<file path="config.mk">
export PLATFORM = asap7
export DESIGN_NAME = fetch_unit
export DESIGN_NICKNAME = d
export VERILOG_FILES = /design/src/rtl/fetch_unit.sv
export SDC_FILE = /design/constraint.sdc
export NUM_CORES = 1
export LEC_CHECK = 0
export ABC_CLOCK_PERIOD_IN_PS = 230
export BUFFER_PORTS_ARGS = -buffer_cell BUFx2_ASAP7_75t_R
export CORE_MARGIN = 1.5
export CORE_UTILIZATION = 23
export CORNER = BC
export CTS_BUF_LIST = BUFx4_ASAP7_75t_R BUFx8_ASAP7_75t_R BUFx16f_ASAP7_75t_R
export DETAILED_ROUTE_END_ITERATION = 16
export RECOVER_POWER = 100
export SKIP_CTS_REPAIR_TIMING = 1
export SLEW_MARGIN = 15
export SYNTH_ARGS = -nofsm -noshare
export SYNTH_HDL_FRONTEND = slang
export SYNTH_SLANG_ARGS = --single-unit
</file>
<file path="constraint.sdc">
# times in ps, capacitances in fF
create_clock -name clk -period 230 [get_ports clk]
set_input_delay 34.5 -clock clk [delete_from_list [all_inputs] [get_ports clk]]
set_output_delay 34.5 -clock clk [all_outputs]
set_load 0.5 [all_outputs]
</file>
<file path="src/rtl/fetch_unit.sv">
// Instruction fetch front end: issues sequential or redirected reads to a
// synchronous-read instruction memory and buffers responses in a 2-entry FIFO.
module fetch_unit #(
    parameter logic [31:0] RESET_PC   = 32'h0000_0000,
    parameter int unsigned FIFO_DEPTH = 2
) (
    input  logic        clk,
    input  logic        rst_n,
    output logic        imem_en,
    output logic [31:0] imem_addr,
    input  logic [31:0] imem_rdata,
    input  logic        redirect_valid,
    input  logic [31:0] redirect_pc,
    output logic        if_valid,
    input  logic        if_ready,
    output logic [31:0] if_pc,
    output logic [31:0] if_instr
);

    // Decode handshake: an instruction transfers in a cycle where if_valid and
    // if_ready are both 1 and no redirect is present; while if_valid=1 and the
    // transfer does not happen, if_valid/if_pc/if_instr hold their values.

    logic [31:0] pc_q;
    logic        req_q;
    logic [31:0] req_pc_q;

    logic [31:0] fifo_pc    [2];
    logic [31:0] fifo_instr [2];
    logic [1:0]  count;
    logic        rd_ptr;
    logic        wr_ptr;

    logic        pop;
    logic        push;
    logic        issue;
    logic [2:0]  occupancy;
    logic [31:0] fetch_addr;

    always_comb begin
        if_valid = (count != 2'd0);
        if_pc    = fifo_pc[rd_ptr];
        if_instr = fifo_instr[rd_ptr];
        pop      = if_valid & if_ready & ~redirect_valid;
        push     = req_q & ~redirect_valid;
    end

    // Buffered entries plus the in-flight read, less what leaves this cycle,
    // must stay below the depth so that a new read always has a slot.
    always_comb begin
        occupancy  = {1'b0, count} + {2'b00, req_q} - {2'b00, pop};
        issue      = rst_n & (redirect_valid | (occupancy < 3'(FIFO_DEPTH)));
        fetch_addr = redirect_valid ? {redirect_pc[31:2], 2'b00} : pc_q;
        imem_en    = issue;
        imem_addr  = fetch_addr;
    end

    always_ff @(posedge clk or negedge rst_n) begin
        if (!rst_n) begin
            pc_q     <= {RESET_PC[31:2], 2'b00};
            req_q    <= 1'b0;
            req_pc_q <= 32'h0000_0000;
        end else begin
            req_q <= issue;
            if (issue) begin
                pc_q     <= fetch_addr + 32'd4;
                req_pc_q <= fetch_addr;
            end
        end
    end

    always_ff @(posedge clk or negedge rst_n) begin
        if (!rst_n) begin
            count         <= 2'd0;
            rd_ptr        <= 1'b0;
            wr_ptr        <= 1'b0;
            fifo_pc[0]    <= 32'h0000_0000;
            fifo_pc[1]    <= 32'h0000_0000;
            fifo_instr[0] <= 32'h0000_0000;
            fifo_instr[1] <= 32'h0000_0000;
        end else if (redirect_valid) begin
            count  <= 2'd0;
            rd_ptr <= 1'b0;
            wr_ptr <= 1'b0;
        end else begin
            if (push) begin
                fifo_pc[wr_ptr]    <= req_pc_q;
                fifo_instr[wr_ptr] <= imem_rdata;
                wr_ptr             <= ~wr_ptr;
            end
            if (pop) begin
                rd_ptr <= ~rd_ptr;
            end
            case ({push, pop})
                2'b10:   count <= count + 2'd1;
                2'b01:   count <= count - 2'd1;
                default: count <= count;
            endcase
        end
    end

endmodule

</file>
==> results.json, run 1 <==
{
  "status": "finished, violations left",
  "violations": "max-capacitance violations, max-slew violations, negative setup slack",
  "totalPowerFinal_mw": 4.68,
  "wl_m3_um": 1890,
  "p_leak_nw": 112,
  "place.gp.congestion": 0.533,
  "rsz0062_at_grt": "true",
  "stdcell_area_sq_um": 202,
  "io_pins": 166,
  "dp_slack_ps": -15.6,
  "portBuffers": 163,
  "gr-total-overflow": 0,
  "setup_slack_ps": -17.6,
  "track_usage_pct": 5.41,
  "slew_viol_final": 100,
  "min_period_over_period_pct": 108,
  "max_stage_delay_ps": 52,
  "async_reset_ff_share_pct": 100,
  "synth-seq-cells": 195,
  "grt_pass1_vias": 9629,
  "yosysWarnings": 1,
  "clockBufferDepth": 2,
  "dieWidth_um": 28.6,
  "yosysUniqueCellTypes": 36,
  "synth_area_per_cell_sq_um": 0.145,
  "yosysTopAreaCellShare_pct": 49.0,
  "dieArea_sq_um": 819,
  "timing.final.crit_period_ps": 248,
  "worstHoldPathCells": 4,
  "netlist_area_sq_um": 151,
  "rr_endpoint": "pc_q[31]$_DFFE_PN0P_",
  "dp_hpwl_um": 2720,
  "synth-xor-area-share_pct": 1.82,
  "worstPathCellList": "OA21x2 -> OA21x2 -> OAI21x1 -> INVx2 -> BUFx6f -> BUFx6f",
  "peakVddDrop_mv": 7.15,
  "synth_ff_type": "DFFASRHQNx1",
  "timing.fmax_ghz": 4.04,
  "cp_top_family": "compound AO/OA/AOI/OAI gates",
  "synth-adder-area-share_pct": 0,
  "arrival_ps": 213,
  "rr_startpoint": "pc_q[8]$_DFFE_PN0P_",
  "grt_max_degree": 100,
  "clock_latency_ps": 64,
  "hp-class": "in2reg",
  "utilization_pct": 31.0,
  "maxCapViolations": 1,
  "p_per_area_mw_per_mm2": 23200,
  "root_buffer": "BUFx8",
  "m2_length_um": 1590,
  "critical_path_class": "reg2out",
  "cp.buffers_inverters": 3,
  "fillCellCount": 2951,
  "vias": 10900,
  "syn-instance-count": 1044,
  "holdPathEnd": "fifo_instr[59]$_DFFE_PN0P_",
  "area_growth_pct": 33.5,
  "r2r_setup_slack_ps": 7,
  "worstRegToRegCells": 6,
  "start_util_pct": 23.2,
  "numCtsBuffers": 17,
  "placed_area_sq_um": 180,
  "post-route-drc-count": 0,
  "synth_top_area_cell": "DFFASRHQNx1",
  "first_pass_iters": 3,
  "clk_pin_slew_ps": 14,
  "cts_tree": "done",
  "vias_per_cell": 6.20,
  "whs_ps": 3.97,
  "drt_iter0_drc": 238,
  "worst_setup_path_start_kind": "register",
  "yosysSeqAreaShare_pct": 49.0,
  "grt_pass1_wl_um": 5550,
  "final-setup-viol-count": 63,
  "required_ps": 196,
  "finalHoldViolCount": 0,
  "wire_per_inst_um": 2.20,
  "worst_slew_pin_slew_ps": 353,
  "clock-sinks": 195,
  "slowest_stage": "DFFASRHQNx1",
  "synthTopCellsByArea": "DFFASRHQNx1 (49%), OA21x2 (9.4%), NAND2x1 (8.2%)",
  "synth_comb_area_leader": "compound AO/OA/AOI/OAI gates",
  "cp_max_fo": 6,
  "n_antenna_cell": 0,
  "layout-drive-gt1-share_pct": 44.3,
  "die_y_um": 28.6,
  "layout.nets": 1580,
  "slew_headroom_pct": -10.4,
  "ant_nets": 0,
  "multiInputGateArea_sq_um": 70.0,
  "setup.worst_path.end_class": "primary output",
  "clock-skew-final_ps": 7.77,
  "synthSimpleGateAreaFrac_pct": 20.8,
  "core_sq_um": 650,
  "wl_m4_um": 309,
  "h-tree-depth": 4,
  "synth_compound_gate_area_share_pct": 21.7,
  "rows": 94,
  "wirelength_um": 3880,
  "final-seq-area_sq_um": 73.9,
  "hold_start": "imem_rdata[27]"
}
[report_power, final]
group	switching (mW)	leakage, nW	internal, mW
registers	0.241	23.0	1.57
logic	0.642	82.2	0.914
clock network	0.554	6.56	0.766
total	1.44	112	3.25
[state kept, by name, indices dropped and copies added, names as in the netlist]
signal and count:
fifo_instr 64, fifo_pc 64, pc_q 32, req_pc_q 30
count 2, rd_ptr 1, req_q 1, wr_ptr 1
[final cells by class]
type	instances	area share [%]
clock inverter	10	0.542
multi-input combinational	682	34.7
sequential	195	36.7
timing repair buffer	337	15.6
inverter	84	1.84
clock buffer	22	2.96
tie	195	4.23
tap	236	3.41
[how the worst max path moves through the flow]
stage | startpoint | to | slack [ps] | cells after the start
floorplan | pc_q[5]$_DFFE_PN0P_ | pc_q[31]$_DFFE_PN0P_ | 9 | 7
global placement | redirect_valid | pc_q[31]$_DFFE_PN0P_ | -17 | 8
detailed placement | redirect_valid | pc_q[31]$_DFFE_PN0P_ | -16 | 8
CTS | count[0]$_DFFE_PN0P_ | imem_en | -37 | 6
global route | count[0]$_DFFE_PN0P_ | imem_en | -28 | 6
finish | count[0]$_DFFE_PN0P_ | imem_en | -18 | 6
[layout by cell type, fill, tap and decap left out, types with 2 or more instances in the layout]
cell type      n
OR3x2          3
BUFx12f       14
BUFx2        175
NOR2x1        76
NAND2x1       89
INVx2          6
AO21x1       112
OAI22x1        2
OA21x2       139
OAI21x1        4
BUFx16f       16
XNOR2x2       12
AOI211x1       3
INVx5          5
NAND2x2       53
AO31x2         6
AOI21x1       42
OR4x1          4
BUFx6f        35
INVx1         82
AND4x1         8
NAND3x1        6
AND2x2        75
AND3x1         8
OA211x2        2
OR2x2          7
BUFx4          4
BUFx3        110
XOR2x2         4
AO22x2         2
NOR3x1         3
BUFx8          3
DFFASRHQNx1  195
AND3x2         2
TIEHIx1      195
OR3x1         14
AO22x1         2
BUFx4f         2
[layer usage]
metal / part of all wire (%) / up-vias / GRT usage (%)
M6: 0 / 0 / 0
M2: 41 / 6245 / 12.4
M3: 49 / 476 / 10.3
M4: 8.0 / 85 / 2.39
M1: - / 4114 / -
M7: 0 / - / 0
M5: 2.4 / 0 / 1.45
[tightest hold or removal path: stages]
cell	delay [ps]
BUFx2	10
BUFx2	12
BUFx2	13
AO21x1	15
[synthesized netlist by cell type, drive strengths merged (7+ instances only)]
cell,number
AND2,75
AND3,10
AND4,8
AO21,112
AOI21,42
BUF,82
DFFASRHQN,195
INV,84
NAND2,142
NOR2,76
OA21,139
OR2,7
OR3,17
XNOR2,12
[logic make-up (layout without fill, tap and decap cells)]
| family | count (synthesis) | after routing |
|---|---|---|
| compound gates | 316 | 316 |
| xor+xnor | 17 | 17 |
| buf+inv | 166 | 453 |
| flops | 195 | 195 |
| other cells | 1 | 195 |
| simple gates | 349 | 349 |
[per-stage QoR]
step	cells	TNS, ps
final	1761	-641
after detailed placement	1630	-65.9
after global routing	1761	-1226
after CTS	1662	-1047
after floorplan	1238	0
after global placement	1630	-66.6
Power figures use the tool's default switching activity.
==> run 2, diff against run 1 <==
--- a/config.mk
+++ b/config.mk
@@ -10,7 +10,8 @@
 export CORE_MARGIN = 1.5
 export CORE_UTILIZATION = 23
 export CORNER = BC
-export CTS_BUF_LIST = BUFx4_ASAP7_75t_R BUFx8_ASAP7_75t_R BUFx16f_ASAP7_75t_R
+export CTS_BUF_LIST = BUFx4_ASAP7_75t_R
+export CTS_CLUSTER_SIZE = 30
 export DETAILED_ROUTE_END_ITERATION = 16
 export RECOVER_POWER = 100
 export SKIP_CTS_REPAIR_TIMING = 1
==> results.json, run 2 (synthesis results as in run 1) <==
{
  "status": "finished, violations left",
  "violations": "max-capacitance violations, max-slew violations, negative setup slack",
  "layout_commonest_cell": "BUFx2",
  "critical_path_class": "reg2out",
  "rr_endpoint": "req_pc_q[3]$_DFFE_PN0P_",
  "clock_latency_ps": 63,
  "wl_m4_um": 323,
  "cp-endpoint": "imem_en",
  "arrival_ps": 218,
  "clockBufferDepth": 2,
  "vias_per_cell": 6.12,
  "area_growth_pct": 33.3,
  "wirelength_um": 3950,
  "track_usage_pct": 5.40,
  "dieWidth_um": 28.6,
  "setup_slack_ps": -22.4,
  "core_sq_um": 650,
  "slew_viol_final": 100,
  "post-route-drc-count": 0,
  "cp_max_fo": 6,
  "n_antenna_cell": 0,
  "r2r_setup_slack_ps": 6,
  "clock-skew-final_ps": 6.75,
  "totalPowerFinal_mw": 4.11,
  "rows": 94,
  "root_buffer": "BUFx4",
  "clock-sinks": 195,
  "dp_hpwl_um": 2720,
  "numCtsBuffers": 17,
  "wl_m3_um": 1940,
  "placedCellCount": 1630,
  "grt_pass1_wl_um": 5550,
  "maxCapViolations": 1,
  "timing.fmax_ghz": 3.96,
  "whs_ps": 7.01,
  "placed_area_sq_um": 180,
  "slew_headroom_pct": -13.2,
  "tns_ps": -693,
  "grt_pass1_vias": 9642,
  "min_period_over_period_pct": 110,
  "required_ps": 196,
  "dp_slack_ps": -15.6,
  "timing.final.crit_period_ps": 252,
  "p_leak_nw": 109,
  "final_cell_mix": "BUFx2 (236), DFFASRHQNx1 (195), TIEHIx1 (195)",
  "first_pass_iters": 4,
  "io_pins": 166,
  "dieArea_sq_um": 819,
  "drt_iter0_drc": 232,
  "utilization_pct": 31.0,
  "crit_path_start": "count[0]$_DFFE_PN0P_",
  "start_util_pct": 23.2,
  "setup.worst_path.end_class": "primary output",
  "worst_slew_pin_slew_ps": 362,
  "largest_registers": "fifo_instr x64, fifo_pc x64, pc_q x32",
  "rsz0062_at_grt": "true",
  "layout-drive-gt1-share_pct": 45.2,
  "clk_pin_slew_ps": 26,
  "p_per_area_mw_per_mm2": 20400,
  "portBuffers": 163,
  "wire_per_inst_um": 2.17,
  "vias": 11100,
  "peakVddDrop_mv": 4.36,
  "ant_nets": 0,
  "worst_setup_path_start_kind": "register",
  "worstRegToRegCells": 7,
  "hp-class": "in2reg",
  "die_y_um": 28.6,
  "gr-total-overflow": 0,
  "m2_length_um": 1600,
  "finalHoldViolCount": 0,
  "h-tree-depth": 4,
  "final-setup-viol-count": 63,
  "rr_startpoint": "count[0]$_DFFE_PN0P_",
  "cts_tree": "done",
  "layout.nets": 1640,
  "grt_max_degree": 100,
  "finalNonFillerCells": 1821,
  "place.gp.congestion": 0.533,
  "stdcell_area_sq_um": 201
}
==> run 2: changes by cell type in the layout (fill, tap and decap cells not counted), sizes merged <==
cell,before,now
BUF,359,417
INV,93,95
==> run 2: critical path: stages (launching register included) <==
cell         delay, ps
DFFASRHQNx1         55
OA21x2              23
OA21x2              18
OAI21x1             14
INVx2               13
BUFx6f              17
BUFx6f              12
==> run 2: worst min-delay path by stage <==
stage | start | to | cells after the start | slack (ps)
finish | redirect_pc[20] | req_pc_q[20]$_DFFE_PN0P_ | 4 | 7
global placement | pc_q[22]$_DFFE_PN0P_ | pc_q[22]$_DFFE_PN0P_ | 1 | 38
floorplan | rst_n | count[0]$_DFFE_PN0P_ | 0 | 18
global route | imem_rdata[21] | fifo_instr[53]$_DFFE_PN0P_ | 4 | -0.1
CTS | imem_rdata[25] | fifo_instr[25]$_DFFE_PN0P_ | 2 | -24
detailed placement | pc_q[22]$_DFFE_PN0P_ | pc_q[22]$_DFFE_PN0P_ | 1 | 38
==> run 2: per-layer routing <==
metal	track usage (%)	up-vias	share of wire [%]
M1	-	4234	-
M2	12.4	6314	40
M3	10.3	494	49
M4	2.36	98	8.2
M5	1.45	0	2.3
M6	0	0	0
M7	0	-	0
==> run 2: cell type report <==
cell class	instances	area (sq um)
fillers	2944	448
flip-flops and latches	195	73.9
multi-input cells	682	68.9
repair buffers	397	36.0
tie cells	195	8.53
well taps	236	6.88
inverters	84	3.70
clock buffers	20	2.04
clock inverters	12	1.21
==> run 2: report_power, final <==
group          switching (mW)  internal [mW]  total (mW)
combinational           0.658          0.951        1.61
sequential              0.230           1.55        1.78
clock                   0.475          0.239       0.714
==> run 3, diff against run 2 <==
--- a/config.mk
+++ b/config.mk
@@ -5,14 +5,17 @@
 export SDC_FILE = /design/constraint.sdc
 export NUM_CORES = 1
 export LEC_CHECK = 0
-export ABC_CLOCK_PERIOD_IN_PS = 230
+export ABC_CLOCK_PERIOD_IN_PS = 220
 export BUFFER_PORTS_ARGS = -buffer_cell BUFx2_ASAP7_75t_R
+export CELL_PAD_IN_SITES_DETAIL_PLACEMENT = 0
+export CELL_PAD_IN_SITES_GLOBAL_PLACEMENT = 1
 export CORE_MARGIN = 1.5
 export CORE_UTILIZATION = 23
 export CORNER = BC
 export CTS_BUF_LIST = BUFx4_ASAP7_75t_R
 export CTS_CLUSTER_SIZE = 30
 export DETAILED_ROUTE_END_ITERATION = 16
+export PLACE_DENSITY_LB_ADDON = 0.1
 export RECOVER_POWER = 100
 export SKIP_CTS_REPAIR_TIMING = 1
 export SLEW_MARGIN = 15
==> constraint.sdc (replaced) <==
# times in ps, capacitances in fF
create_clock -name clk -period 220 [get_ports clk]
set_input_delay 33 -clock clk [delete_from_list [all_inputs] [get_ports clk]]
set_output_delay 33 -clock clk [all_outputs]
set_load 0.5 [all_outputs]
==> results.json, run 3 (synthesis results as in run 1) <==
{
  "place.gp.congestion": 0.535,
  "core_sq_um": 650,
  "ant_nets": 0,
  "setup.worst_path.end_class": "primary output",
  "power_frac_comb_pct": 38.4,
  "finalHoldViolCount": 0,
  "dieArea_sq_um": 819,
  "final_cell_mix": "BUFx2 (290), DFFASRHQNx1 (195), TIEHIx1 (195)",
  "worstRegToRegCells": 8,
  "grt_max_degree": 85,
  "r2r_setup_slack_ps": 0.7,
  "clock_latency_ps": 65,
  "arrival_ps": 217,
  "seqPwrFrac_pct": 43.2,
  "vias": 11100,
  "start_util_pct": 23.2,
  "wire_per_inst_um": 2.16,
  "first_pass_iters": 4,
  "rsz0062_at_grt": "true",
  "layout_commonest_cell": "BUFx2",
  "die_y_um": 28.6,
  "gr-total-overflow": 0,
  "p_leak_nw": 105,
  "p_int_mw": 2.84,
  "rr_startpoint": "pc_q[8]$_DFFE_PN0P_",
  "vias_per_cell": 5.93,
  "area_growth_pct": 33.9,
  "final-setup-viol-count": 66,
  "track_usage_pct": 5.82,
  "violations": "max-slew violations, negative setup slack",
  "placedCellCount": 1646,
  "rows": 94,
  "hp-class": "in2reg",
  "dp_hpwl_um": 2840,
  "cts_tree": "done",
  "grt_pass1_vias": 9465,
  "finalNonFillerCells": 1868,
  "switching_share_pct": 33.3,
  "slew_headroom_pct": -15.3,
  "clockBufferDepth": 2,
  "layout-drive-gt1-share_pct": 46.6,
  "peakVddDrop_mv": 4.16,
  "n_antenna_cell": 0,
  "status": "finished, violations left",
  "worstHoldPathCells": 3,
  "portBuffers": 163,
  "clk_pin_slew_ps": 24,
  "setup_slack_ps": -29.9,
  "worst_setup_path_start_kind": "register",
  "largest_registers": "fifo_instr x64, fifo_pc x64, pc_q x32",
  "p_per_area_mw_per_mm2": 21100,
  "fillCellCount": 3264,
  "dieWidth_um": 28.6,
  "clock-skew-final_ps": 6.02,
  "root_buffer": "BUFx4",
  "timing.final.crit_period_ps": 250,
  "h-tree-depth": 4,
  "worst_slew_pin_slew_ps": 369,
  "min_period_over_period_pct": 114,
  "switching_power_mw": 1.42,
  "clock-sinks": 195,
  "holdPathEnd": "req_pc_q[28]$_DFFE_PN0P_",
  "numCtsBuffers": 17,
  "multiInputGateArea_sq_um": 68.0,
  "cp_max_fo": 30,
  "wirelength_um": 4040,
  "maxCapViolations": 0,
  "io_pins": 166,
  "required_ps": 187,
  "rr_endpoint": "pc_q[18]$_DFFE_PN0P_",
  "tns_ps": -1270,
  "slew_viol_final": 67,
  "hold_start": "redirect_pc[28]",
  "clkPwrFrac_pct": 18.3,
  "critical_path_class": "reg2out",
  "timing.fmax_ghz": 4.00,
  "drt_iter0_drc": 179,
  "layout.nets": 1687,
  "final-seq-area_sq_um": 73.9,
  "grt_pass1_wl_um": 5840,
  "post-route-drc-count": 0
}
## run 3: cell count changes in the layout (fill, tap and decap cells not counted), sizes merged
cell / delta
CKINVDC: +2
INV: -1
BUF: +46
## run 3: worst max path at each step
| stage | start | end |
|---|---|---|
| after CTS | count[1]$_DFFE_PN0P_ | imem_en |
| final | rd_ptr$_DFFE_PN0P_ | if_instr[14] |
| after floorplan | pc_q[5]$_DFFE_PN0P_ | pc_q[31]$_DFFE_PN0P_ |
| after detailed placement | redirect_valid | pc_q[31]$_DFFE_PN0P_ |
| after global placement | redirect_valid | pc_q[31]$_DFFE_PN0P_ |
| after global routing | rd_ptr$_DFFE_PN0P_ | if_instr[14] |
## run 3: power by group through the flow
stage          sequential [mW]  combinational (mW)  clock (mW)
4_1_cts                   1.84                1.47       0.812
2_1_floorplan             1.85                1.06           0
3_3_place_gp              1.87                1.47           0
3_5_place_dp              1.87                1.47           0
5_1_grt                   1.86                1.74       0.852
6_report                  1.84                1.64       0.780
## run 3: critical path, cell delays in order (launching register included)
cell and delay, ps:
DFFASRHQNx1 52, BUFx6f 22, BUFx12f 18, NAND2x1 18, OA21x2 17, BUFx2 12
## run 3: cell type report
type,instances,share of cell area (%)
tie,195,4.22
timing repair buffer,444,18.4
inverter,84,1.85
clock buffer,19,0.960
tap,236,3.41
clock inverter,13,0.916
sequential,195,36.6
multi-input combinational,682,33.6
## run 3: layer usage
metal / GRT usage (%) / up-vias / routed length [um]
M1: - / 4328 / -
M2: 13.8 / 6274 / 1800
M3: 10.7 / 375 / 1870
M4: 2.70 / 101 / 278
M5: 1.45 / 0 / 100
M6: 0 / 0 / 0
M7: 0 / - / 0
## run 3: per-stage QoR
step                      utilization [%]  instance area (sq um)  total power [mW]  setup slack, ps  hold slack [ps]
after floorplan                         -                    159              2.91            0.503             16.1
after global placement               28.0                    182              3.34            -18.6             38.6
after detailed placement             28.0                    182              3.34            -19.9             38.6
after CTS                            28.6                    186              4.12            -55.8            -28.1
after global routing                 31.1                    202              4.46            -42.8            0.557
final                                31.1                    202              4.26            -29.9             7.82
